`src/rtl/shift_sequencer.sv`:
```
`default_nettype none
// ============================================================================
//  Module   : shift_sequencer
//  Purpose  : Multi-cycle shifter for SLL/SRL/SRA/ROL. A start request loads
//             the operand and shift distance, then one 1-bit shift step is
//             applied per clock until the distance is used up. The result is
//             reported with a one-cycle done pulse.
//  Ports    : clk      - system clock, rising edge active
//             rst_n    - asynchronous active-low reset
//             start    - request, accepted only when not busy
//             op       - 00 SLL, 01 SRL, 10 SRA, 11 ROL
//             amount   - shift distance 0..WIDTH-1
//             data_in  - operand
//             busy     - high while shifting
//             done     - one-cycle pulse, result valid
//             result   - shift register contents (intermediate while busy)
//             zero     - result == 0
//  Revision : 1.0 - initial release
// ============================================================================
module shift_sequencer #(
    parameter int WIDTH = 32,
    parameter int CNT_W = 5
) (
    input  logic             clk,
    input  logic             rst_n,
    input  logic             start,
    input  logic [1:0]       op,
    input  logic [CNT_W-1:0] amount,
    input  logic [WIDTH-1:0] data_in,
    output logic             busy,
    output logic             done,
    output logic [WIDTH-1:0] result,
    output logic             zero
);

    typedef enum logic [1:0] {
        S_IDLE  = 2'd0,
        S_SHIFT = 2'd1,
        S_DONE  = 2'd2
    } state_t;

    localparam logic [1:0] c_OP_SLL = 2'b00;
    localparam logic [1:0] c_OP_SRL = 2'b01;
    localparam logic [1:0] c_OP_SRA = 2'b10;
    localparam logic [1:0] c_OP_ROL = 2'b11;

    state_t             r_state;
    logic [WIDTH-1:0]   r_sreg;
    logic [CNT_W-1:0]   r_cnt;
    logic [1:0]         r_op;

    state_t             w_state_nxt;
    logic [WIDTH-1:0]   w_sreg_nxt;
    logic [CNT_W-1:0]   w_cnt_nxt;
    logic [1:0]         w_op_nxt;
    logic [WIDTH-1:0]   w_step;
    logic               w_accept;

    // Single 1-bit step of the latched operation applied to the shift register.
    always_comb begin
        w_step = r_sreg;
        case (r_op)
            c_OP_SLL: w_step = {r_sreg[WIDTH-2:0], 1'b0};
            c_OP_SRL: w_step = {1'b0, r_sreg[WIDTH-1:1]};
            c_OP_SRA: w_step = {r_sreg[WIDTH-1], r_sreg[WIDTH-1:1]};
            c_OP_ROL: w_step = {r_sreg[WIDTH-2:0], r_sreg[WIDTH-1]};
            default:  w_step = r_sreg;
        endcase
    end

    // A new request may be taken in IDLE and also in DONE, which lets the
    // control unit issue back-to-back shifts without an idle bubble.
    assign w_accept = start && (r_state != S_SHIFT);

    always_comb begin
        w_state_nxt = r_state;
        w_sreg_nxt  = r_sreg;
        w_cnt_nxt   = r_cnt;
        w_op_nxt    = r_op;

        case (r_state)
            S_IDLE, S_DONE: begin
                if (w_accept) begin
                    w_sreg_nxt  = data_in;
                    w_cnt_nxt   = amount;
                    w_op_nxt    = op;
                    // A zero-distance shift skips SHIFT and reports at once.
                    w_state_nxt = (amount == '0) ? S_DONE : S_SHIFT;
                end else begin
                    w_state_nxt = S_IDLE;
                end
            end
            S_SHIFT: begin
                w_sreg_nxt = w_step;
                w_cnt_nxt  = r_cnt - CNT_W'(1);
                if (r_cnt == CNT_W'(1)) begin
                    w_state_nxt = S_DONE;
                end
            end
            default: begin
                w_state_nxt = S_IDLE;
            end
        endcase
    end

    always_ff @(posedge clk or negedge rst_n) begin
        if (!rst_n) begin
            r_state <= S_IDLE;
            r_sreg  <= '0;
            r_cnt   <= '0;
            r_op    <= c_OP_SLL;
        end else begin
            r_state <= w_state_nxt;
            r_sreg  <= w_sreg_nxt;
            r_cnt   <= w_cnt_nxt;
            r_op    <= w_op_nxt;
        end
    end

    assign busy   = (r_state == S_SHIFT);
    assign done   = (r_state == S_DONE);
    assign result = r_sreg;
    assign zero   = (r_sreg == '0);

endmodule
`default_nettype wire
```
`config.mk`:
```
export PLATFORM = ihp-sg13g2
export DESIGN_NAME = shift_sequencer
export DESIGN_NICKNAME = d
export VERILOG_FILES = /design/src/rtl/shift_sequencer.sv
export SDC_FILE = /design/constraint.sdc
export NUM_CORES = 1
export LEC_CHECK = 0
export ABC_AREA = 1
export ABC_CLOCK_PERIOD_IN_PS = 800
export BUFFER_PORTS_ARGS = -buffer_cell sg13g2_buf_2
export CAP_MARGIN = 10
export CORE_AREA = 20 20 124 127
export CTS_BUF_LIST = sg13g2_buf_2
export DETAILED_ROUTE_END_ITERATION = 8
export DIE_AREA = 0 0 144 147
export PLACE_DENSITY_LB_ADDON = 0.25
export SLEW_MARGIN = 25
export SYNTH_ARGS = -nofsm -noshare
export SYNTH_HDL_FRONTEND = slang
export SYNTH_SLANG_ARGS = --single-unit
```
`constraint.sdc`:
```
create_clock -name clk -period 0.8 [get_ports clk]
set_input_delay 0.16 -clock clk [delete_from_list [all_inputs] [get_ports clk]]
set_output_delay 0.16 -clock clk [all_outputs]
set_load 0.1 [all_outputs]
```
; ---- Word level (Yosys, flattened, before mapping)
; Index checks and enable logic that the tools add are counted.
[classes]
n_addsub = 1
eq_ne = 10
n_mux = 9
n_reduce_logical = 10
[ops]
columns = cell, count
row1 = case mux 32 bit (4 select lines), 1
row2 = case mux 32 bit (2 select lines), 1
row3 = zero test 32 bit, 1
row4 = 2-to-1 mux 32 bit, 1
row5 = case mux 5 bit (2 select lines), 1
row6 = equality test 2 bit (second input constant), 3
row7 = 2-to-1 mux 2 bit, 3
row8 = equality test 5 x 1 -> 1 bit (second input constant), 1
row9 = zero test 5 bit, 1
row10 = 2-to-1 mux 5 bit, 1
row11 = subtractor 5 x 1 -> 5 bit (second input constant), 1
row12 = equality test 2 x 1 -> 1 bit (second input constant), 2
row13 = zero test 2 bit, 2
row14 = inequality test 2 x 1 -> 1 bit (second input constant), 2
row15 = inequality test 2 bit (second input constant), 2
row16 = case mux 2 bit (2 select lines), 1
row17 = AND reduction 2 bit, 2
row18 = AND reduction 3 bit, 1
row19 = nonzero test 2 bit, 1
row20 = OR reduction 2 bit, 1
row21 = logical AND 1 bit, 1
[totals]
reg_bits = 41
in_bits = 42
out_inout_bits = 35
elab_cells = 35

; ---- Longest topological paths before layout
; Gate-level depths: netlist of the first run.
[logic_depth]
ltp_word = 4
depth_mapped = 8
ltp_nobuf = 8

; ---- Least setup slack after synthesis of the first run
; No wires, ideal clock.
[synth_path]
path_type = reg-to-output
startpoint = register r_sreg[1] (netlist: result[1])
endpoint = output port zero
arrival_ns = 1.373
t_required_ns = 0.640
slack_ns = -0.733
path_stages_with_launch = 6
n_path_buf = 0
cell_sequence = dfrbpq_1 > inv_1 > nand4_1 > nor2_1 > nand2_1 > nor2_1
[synth_via]
elab_chain_cells = 1
[synth_rtl]
columns = element, line
row1 = "start, declared", 48  ; logic [WIDTH-1:0] r_sreg;
row2 = "start signal, assigned", 114  ; r_sreg <= w_sreg_nxt;
row3 = zero test 32 bit, 123  ; assign zero = (r_sreg == '0);
row4 = "end, declared", 33  ; output logic zero
; Every way passes these cells.

; ---- Worst setup path in the final report of the first run
[layout_path]
startpoint = register r_sreg[3] (netlist: result[3])
endpoint = output port zero
; The elaborated chain is that of the path after synthesis.

==> reports/metrics.yaml, run 1 <==
status: "complete, but fails checks"
violations: "setup timing"
htreeDepth: 3
drive_gt1_share_pct: 56.7
synth_area_per_cell_sq_um: 13.0
drt_iter0_markers: 382
io_pins: 77
taps: 0
hpwlAfterDp_mm: 9.68
numCtsBuffers: 9
start_util_pct: 44.4
syn_inst: 362
ir_worst_vdd_mv: 22.0
end_kind: "output port"
setup_viol: 74
drtAntennaViolNets: 0
critical_path.slowest_cell: "dfrbpq_2"
grt_max_degree: 9
cts_tree: "built"
fin_crit_ns: 1.35
rsz0062_at_grt: "yes"
first_pass_iters: 4
drv_slew: 0
critPathMaxFanout: 3
grt_pass1_wl_mm: 22.7
die_x_microns: 144
antenna_found_initial: 0
synth_area_leaders: "dfrbpq_1 (43%), nand3_1 (12%), o21ai_1 (7.7%), nand2_1 (7.6%), a21oi_1 (6.9%)"
die_h_microns: 147
synth.distinct_cells: 22
worstSetupPathType: "reg -> out"
grt_usage_pct: 9.49
clockBufferDepth: 2
power_mw: 23.7
synth_fp_nets: 404
leakage_nw: 215
dieArea_sq_um: 21200
routedWlPerCell_microns: 31.3
vias: 3797
clock_latency_ns: 0.27
syn2layout_area_growth_pct: 104
clkSlewWorstSetupHoldPaths_ns: 0.09
yosysSeqAreaShare_pct: 42.7
place_ws_ns: -0.157
yosys.area.top_type: "dfrbpq_1"
final_util_pct: 90.8
io_buffers: 76
drt_wl_total_mm: 18.6
yosysTopAreaCellShare_pct: 42.7
netlist_area_sq_um: 4700
cts_hold_buf: 0
gp_congestion: 0.515
n_antenna_cell: 0
finClkSkew_ns: 0.0151
fin_ws_ns: -0.555
cp_cell_sequence: "inv_1, nand4_1, nor2_1, nand2_1, nor2_2, buf_16"
place_area_sq_um: 6630
viasPerCell: 6.37
ys_seq_elements: 41
final_area_sq_um: 9610
pwr_density_cell_nw_per_um2: 2470
startpoint_type: "flip-flop"
fin_crit_sh_pct: 169
yosysWarnings: 1
grt_pass1_vias: 3323
maxCapViolations: 0
final_cells: 596
fin_nets: 633
drc_errors: 0
hold_class: "in -> reg"
overflow: 0
max_stage_delay_ns: 0.23
drv_fanout: 0
cts-root-buf: "buf_2"
dp_cells: 540
core_area_sq_um: 10600
clkSinkCount: 41
finalSetupTns_ns: -9.73
hold_viol: 0
row_count: 27
crit_arrival_ns: 1.19
slew-limit-headroom_pct: 92.0
max_clock_freq_ghz: 0.738
nFillCells: 249
tightestPinTransition_ns: 0.200
holdWs_ns: 0.0746
critPathRequiredTime_ns: 0.64
-- what timing repair did --
action	in CTS	in global routing
setup buffers	15	51
resized for setup	211	140
pin swaps	18	40
setup endpoints to repair	75	76
-- critical path, delay by kind of cell, from the launching register on --
kind	cells	cell delay [ns]
flops	1	0.23
buf+inv	2	0.19
simple gates	4	0.51
-- sequential cells by signal, indices dropped and copies added, names as in the netlist --
register / count
r_state: 2
r_op: 2
r_cnt: 5
result: 32
-- placed cells by master (no fill, tap or decap), types with 2 or more instances in the layout --
master	synthesis	layout
inv_2	2	29
dfrbpq_2	0	35
nand4_1	8	8
buf_2	9	66
buf_1	8	72
nand3_1	60	60
nand2_2	2	32
nand2_1	49	19
a21oi_1	36	17
a21oi_2	0	19
buf_4	1	10
nor3_1	3	2
buf_16	0	44
nor2_2	2	38
o21ai_1	40	40
nor2_1	44	8
inv_1	42	19
dfrbpq_1	41	6
buf_8	5	58
inv_4	2	3
a22oi_1	3	3
-- routing by layer --
| metal | wire length [microns] | vias to the layer above | GRT usage, % |
|---|---|---|---|
| Metal5 | 2 | - | 0 |
| Metal4 | 1500 | 2 | 0.863 |
| Metal3 | 7070 | 228 | 12.9 |
| Metal2 | 10100 | 1868 | 26.1 |
| Metal1 | - | 1699 | - |
-- where the power goes --
part	internal (mW)	switching (mW)
registers	4.44	0.654
clock network	0.251	0.579
logic	8.93	8.89
total	13.6	10.1
-- worst paths after layout --
kind / to / slack [ns] / depth (start not counted) / from
worst max-delay path: zero / -0.55 / 6 / result[3]$_DFFE_PN0P_
worst min-delay path: r_op[1]$_DFFE_PN0P_ / 0.07 / 3 / op[1]
worst max register to register: result[8]$_DFFE_PN0P_ / -0.27 / 7 / r_op[0]$_DFFE_PN0P_
worst min register to register: r_cnt[4]$_DFFE_PN0P_ / 0.33 / 2 / r_cnt[4]$_DFFE_PN0P_
max in group asynchronous: result[27]$_DFFE_PN0P_ / 0.38 / 3 / rst_n
min in group asynchronous: result[13]$_DFFE_PN0P_ / 0.14 / 1 / rst_n
-- synthesized netlist by cell type, drive strengths merged --
library cell  number
nand2b             1
nor2b              2
xnor2              1
buf               23
inv               46
nor3               3
a21oi             36
nand3             60
nand2             51
nor2              46
nand4              8
o21ai             40
a21o               1
dfrbpq            41
a22oi              3
-- cell type report --
| cell class | instances | area [sq um] | share of cell area, % |
|---|---|---|---|
| multi-input combinational | 252 | 2510 | 26.1 |
| timing repair buffer | 241 | 4550 | 47.3 |
| clock buffer | 9 | 81.6 | 0.850 |
| sequential | 41 | 2070 | 21.6 |
| inverter | 46 | 361 | 3.76 |
| clock inverter | 7 | 38.1 | 0.397 |
-- cells by family after synthesis --
logic type	synth area share, %
buf+inv	11.4
simple gates	29.9
xor+xnor	0.309
compound gates	15.6
flops	42.7
(Power assumes the default switching activity.)
==> run 2, diff against run 1 <==
--- a/config.mk
+++ b/config.mk
@@ -14,6 +14,7 @@
 export DETAILED_ROUTE_END_ITERATION = 8
 export DIE_AREA = 0 0 144 147
 export PLACE_DENSITY_LB_ADDON = 0.25
+export REMOVE_ABC_BUFFERS = 1
 export SLEW_MARGIN = 25
 export SYNTH_ARGS = -nofsm -noshare
 export SYNTH_HDL_FRONTEND = slang
==> reports/metrics.yaml, run 2 (synthesis gave the netlist of run 1 again) <==
grt_usage_pct: 9.22  # -0.27 points
multiInputGateArea_sq_um: 2440  # -2.7%
start_util_pct: 44.4  # unchanged
finClkSkew_ns: 0.00747  # -0.00764 ns
power_frac_seq_pct: 22.1  # +0.6 points
drv_fanout: 0  # unchanged
io_buffers: 76  # unchanged
combPwrFrac_pct: 74.5  # -0.6 points
die_h_microns: 147  # unchanged
end_kind: "output port"
cts_hold_buf: 0  # unchanged
layout_common_cells: "buf_1 (78), buf_2 (67), nand3_1 (60)"
io_pins: 77  # unchanged
status: "complete, but fails checks"
largest_reg_flops: 32  # unchanged
hpwlAfterDp_mm: 10.0  # +3.7%
first_pass_iters: 5  # +1
row_count: 27  # unchanged
cts_tree: "built"
clock_latency_ns: 0.26  # about the same
pwr_density_cell_nw_per_um2: 2440  # -1.2%
slew-limit-headroom_pct: 90.6  # -1.4 points
hold_class: "in -> reg"
taps: 0  # unchanged
clkSinkCount: 41  # unchanged
violations: "setup timing"
power_mw: 22.3  # -6.2%
p_clk_share_pct: 3.5  # about the same
final_common_cell: "buf_1"
p_sw_share_pct: 41.8  # -0.89 points
drive_gt1_share_pct: 48.1  # -8.6 points
syn2layout_area_growth_pct: 94.1
max_clock_freq_ghz: 0.796  # +7.8%
core_area_sq_um: 10600  # unchanged
finalSetupTns_ns: -7.71  # +2.02 ns
drt_iter0_markers: 367  # -3.9%
final_area_sq_um: 9120  # -5.1%
dieArea_sq_um: 21200  # unchanged
place_ws_ns: -0.225  # -0.0673 ns
drc_errors: 0  # unchanged
grt_max_degree: 9  # unchanged
startpoint_type: "flip-flop"
drtAntennaViolNets: 0  # unchanged
rsz0062_at_grt: "yes"
clockBufferDepth: 2  # unchanged
holdWs_ns: 0.0720  # -0.00261 ns
gp_congestion: 0.535  # +3.8%
cts-root-buf: "buf_2"
fin_nets: 629  # -0.63%
antenna_found_initial: 0  # unchanged
place_area_sq_um: 6530  # -1.6%
nFillCells: 333  # +34%
crit_arrival_ns: 1.10  # -0.09 ns
drv_slew: 0  # unchanged
fin_ws_ns: -0.457  # +0.0981 ns
fin_crit_ns: 1.26  # -0.0981 ns
leakage_nw: 221  # +2.7%
numCtsBuffers: 9  # unchanged
worstSetupPathType: "reg -> out"
critPathMaxFanout: 2  # -1
die_x_microns: 144  # unchanged
setup_viol: 56  # -24%
clkSlewWorstSetupHoldPaths_ns: 0.07  # -0.02 ns
ir_worst_vdd_mv: 26.5  # +21%
switching_power_mw: 9.30  # -8.1%
grt_pass1_vias: 3369  # +1.4%
viasPerCell: 5.96  # -6.5%
routedWlPerCell_microns: 26.8  # -14%
maxCapViolations: 0  # unchanged
seq_area_sq_um: 2060  # -0.35%
n_antenna_cell: 0  # unchanged
hold_viol: 0  # unchanged
drt_wl_total_mm: 15.9  # -15%
vias: 3526  # -7.1%
critPathRequiredTime_ns: 0.64  # about the same
internal_power_mw: 13.0  # -4.7%
grt_pass1_wl_mm: 22.2  # -2.1%
fin_crit_sh_pct: 157  # -12 points
overflow: 0  # unchanged
tightestPinTransition_ns: 0.236  # +0.0357 ns
htreeDepth: 3  # unchanged
## run 2: per-stage QoR
| step | utilization [%] | instances |
|---|---|---|
| floorplan | - | 339 |
| global placement | 61.7 | 547 |
| detailed placement | 61.7 | 547 |
| CTS | 80.6 | 575 |
| global route | 86.2 | 592 |
| finish | 86.2 | 592 |
## run 2: power by group through the flow
stage	Combinational [mW]	Sequential (mW)	Clock, mW
4_1_cts	14.8	4.79	0.786
2_1_floorplan	3.23	7.44	0
3_3_place_gp	9.91	4.59	0
6_report	16.6	4.92	0.774
5_1_grt	17.4	4.97	0.862
3_5_place_dp	10.1	4.63	0
## run 2: final timing paths
| kind | startpoint | end | slack [ns] | cells after the start |
|---|---|---|---|---|
| setup / recovery | result[20]$_DFFE_PN0P_ | zero | -0.46 | 6 |
| hold / removal | op[1] | r_op[1]$_DFFE_PN0P_ | 0.07 | 3 |
| setup reg to reg | r_state[0]$_DFFE_PN0P_ | result[24]$_DFFE_PN0P_ | -0.23 | 9 |
| hold reg to reg | r_cnt[4]$_DFFE_PN0P_ | r_cnt[4]$_DFFE_PN0P_ | 0.32 | 2 |
| max in group asynchronous | rst_n | r_state[1]$_DFFE_PN0P_ | 0.40 | 3 |
| min in group asynchronous | rst_n | result[27]$_DFFE_PN0P_ | 0.16 | 1 |
## run 2: what timing repair did
action | CTS | global route
setup buffers | 14 | 31
endpoints found under the setup margin | 75 | 76
cloned | 0 | 0
gates resized for setup | 234 | 99
pin swaps | 19 | 23
## run 2: layer usage
metal | global-route usage, % | wire, microns | part of all wire (%)
Metal3 | 13.7 | 6330 | 40
Metal4 | 0 | 929 | 5.9
Metal2 | 24.7 | 8580 | 54
Metal5 | 0 | 10 | 0.063
## run 2: critical path, stage by stage, from the launching register on
cell and delay [ns]:
dfrbpq_2 0.21, inv_1 0.05, nand4_1 0.18, nor2_2 0.10, nand2_2 0.07, nor2_2 0.11
buf_16 0.12
## run 2: layout make-up
type | count | area share, %
clock buffers | 9 | 0.895
clock inverters | 7 | 0.418
inverters | 46 | 3.48
multi-input cells | 252 | 26.7
flip-flops and latches | 41 | 22.6
repair buffers | 237 | 45.8
==> run 3, diff against run 2 <==
--- a/config.mk
+++ b/config.mk
@@ -9,10 +9,10 @@
 export ABC_CLOCK_PERIOD_IN_PS = 800
 export BUFFER_PORTS_ARGS = -buffer_cell sg13g2_buf_2
 export CAP_MARGIN = 10
-export CORE_AREA = 20 20 124 127
+export CORE_AREA = 20 20 113 139
 export CTS_BUF_LIST = sg13g2_buf_2
 export DETAILED_ROUTE_END_ITERATION = 8
-export DIE_AREA = 0 0 144 147
+export DIE_AREA = 0 0 133 159
 export PLACE_DENSITY_LB_ADDON = 0.25
 export REMOVE_ABC_BUFFERS = 1
 export SLEW_MARGIN = 25
==> reports/metrics.yaml, run 3 (synthesis gave the netlist of run 1 again) <==
grt_usage_pct: 9.21  # about the same
start_util_pct: 44.7  # +0.32 points
slew-limit-headroom_pct: 89.1  # -1.5 points
routedWlPerCell_microns: 30.2  # +13%
p_clk_share_pct: 3.3  # -0.2 points
r2r_end: "result[4]$_DFFE_PN0P_"
io_pins: 77  # unchanged
final_area_sq_um: 9380  # +2.8%
final_cells: 600  # +1.4%
reg2regPathDepth: 7  # -2
startpoint_type: "flip-flop"
tightestPinTransition_ns: 0.273  # +0.0376 ns
n_antenna_cell: 0  # unchanged
grt_pass1_vias: 3313  # -1.7%
finalSetupTns_ns: -9.30  # -1.59 ns
critPathMaxFanout: 2  # unchanged
r2r-start: "r_state[0]$_DFFE_PN0P_"
first_pass_iters: 4  # -1
min_path_cells: 3  # unchanged
critical-path-top-delay-family: "simple AND/OR/NAND/NOR gates"
fin_crit_sh_pct: 168  # +11 points
drv_slew: 0  # unchanged
layout_common_cells: "buf_1 (75), buf_2 (67), buf_8 (66)"
taps: 0  # unchanged
power_frac_seq_pct: 21.6  # -0.5 points
drt_wl_total_mm: 18.1  # +14%
fin_nets: 637  # +1.3%
cpMostUsedCell: "nor2_2"
critical_path.slowest_cell: "dfrbpq_2"
min_to: "r_op[1]$_DFFE_PN0P_"
drv_fanout: 0  # unchanged
seq_area_sq_um: 2070  # +0.26%
cts-root-buf: "buf_2"
viasPerCell: 6.27  # +5.2%
drive_gt1_share_pct: 49.2  # +1.0 points
leakage_nw: 219  # -1.1%
holdWs_ns: 0.0594  # -0.0125 ns
fin_ws_ns: -0.544  # -0.0870 ns
drt_iter0_markers: 271  # -26%
violations: "setup timing"
drtAntennaViolNets: 0  # unchanged
switching_power_mw: 9.76  # +4.9%
cts_tree: "built"
vias: 3759  # +6.6%
max_clock_freq_ghz: 0.744  # -6.5%
max_stage_delay_ns: 0.21  # about the same
place_ws_ns: -0.191  # +0.0336 ns
maxCapViolations: 0  # unchanged
place_area_sq_um: 6480  # -0.67%
htreeDepth: 3  # unchanged
clkSlewWorstSetupHoldPaths_ns: 0.08  # about the same
drc_errors: 0  # unchanged
die_h_microns: 159  # +8.2%
p_sw_share_pct: 42.1  # +0.30 points
grt_pass1_wl_mm: 22.0  # -1.0%
worstSetupPathType: "reg -> out"
cts_hold_buf: 0  # unchanged
nFillCells: 267  # -20%
final_util_pct: 89.2  # +3.0 points
hold_class: "in -> reg"
die_x_microns: 133  # -7.6%
pwr_density_cell_nw_per_um2: 2480  # +1.3%
crit_arrival_ns: 1.18  # +0.08 ns
dieArea_sq_um: 21100  # about the same
combPwrFrac_pct: 75.0  # +0.5 points
hpwlAfterDp_mm: 9.99  # -0.46%
clockBufferDepth: 2  # unchanged
core_area_sq_um: 10500  # -0.72%
hp-start: "op[1]"
fin_crit_ns: 1.34  # +0.0870 ns
setup_viol: 65  # +16%
clock_latency_ns: 0.27  # about the same
antenna_found_initial: 0  # unchanged
rrSetupSlack_ns: -0.27  # -0.04 ns
critPathRequiredTime_ns: 0.64  # about the same
row_count: 30  # +11%
rsz0062_at_grt: "yes"
status: "complete, but fails checks"
internal_power_mw: 13.4  # +3.6%
path_buf_inv: 2  # unchanged
final_common_cell: "buf_1"
finClkSkew_ns: 0.0119  # +0.00445 ns
end_kind: "output port"
gp_congestion: 0.533  # -0.32%
ir_worst_vdd_mv: 20.9  # -21%
cp_cell_sequence: "inv_1, nand4_1, nor2_2, nand2_2, nor2_2, buf_16"
numCtsBuffers: 9  # unchanged
io_buffers: 76  # unchanged
largest_reg_flops: 32  # unchanged
overflow: 0  # unchanged
clkSinkCount: 41  # unchanged
power_mw: 23.2  # +4.1%
hold_viol: 0  # unchanged
multiInputGateArea_sq_um: 2410  # -1.0%
dp_cells: 553  # +1.1%
grt_max_degree: 9  # unchanged
syn2layout_area_growth_pct: 99.5
## run 3: changes by cell type in the layout (fill, tap and decap cells not counted), sizes merged
cell	delta
buf	+8
## run 3: power groups by stage
stage          combinational, mW  sequential (mW)  clock, mW
6_report                    17.4             5.02      0.774
5_1_grt                     18.2             5.08      0.844
4_1_cts                     14.2             4.80      0.763
3_5_place_dp                9.82             4.65          0
3_3_place_gp                9.65             4.60          0
2_1_floorplan               3.23             7.44          0
## run 3: timing repair
item	4_1_cts	5_1_grt
setup buffers	26	31
gates cloned	0	0
endpoints found under the setup margin	75	76
pin swaps	45	32
gates resized for setup	216	152
## run 3: worst max path at each step
stage	to	startpoint	slack [ns]	cells past startpoint
after floorplan	r_cnt[4]$_DFFE_PN0P_	r_state[0]$_DFFE_PN0P_	-0.85	7
after global placement	zero	result[12]$_DFFE_PN0P_	-0.16	7
after detailed placement	zero	result[8]$_DFFE_PN0P_	-0.19	7
after CTS	zero	result[12]$_DFFE_PN0P_	-0.42	6
after global routing	zero	result[3]$_DFFE_PN0P_	-0.64	6
final	zero	result[4]$_DFFE_PN0P_	-0.54	6
## run 3: layout make-up
class                           count  area share, %
Clock buffer                        9          0.871
Clock inverter                      7          0.406
Inverter                           46           3.25
Multi-Input combinational cell    252           25.7
Sequential cell                    41           22.1
Timing Repair Buffer              245           47.6
## run 3: routing by layer
metal   global-route usage (%)  vias to the layer above  routed length [microns]  share of wire [%]
Metal2                    26.1                     1771                     9440                 52
Metal5                       0                        -                        7              0.039
Metal1                       -                     1704                        -                  -
Metal4                   0.394                        2                     2140                 12
Metal3                    12.1                      282                     6560                 36
## run 3: worst register-to-register path: cells and delay by family, from the launching register on
kind	cells	stage delay, ns
AO/OA/AOI/OAI	1	0.13
flip-flops	1	0.21
AND/OR/NAND/NOR	2	0.28
buffers and inverters	4	0.33
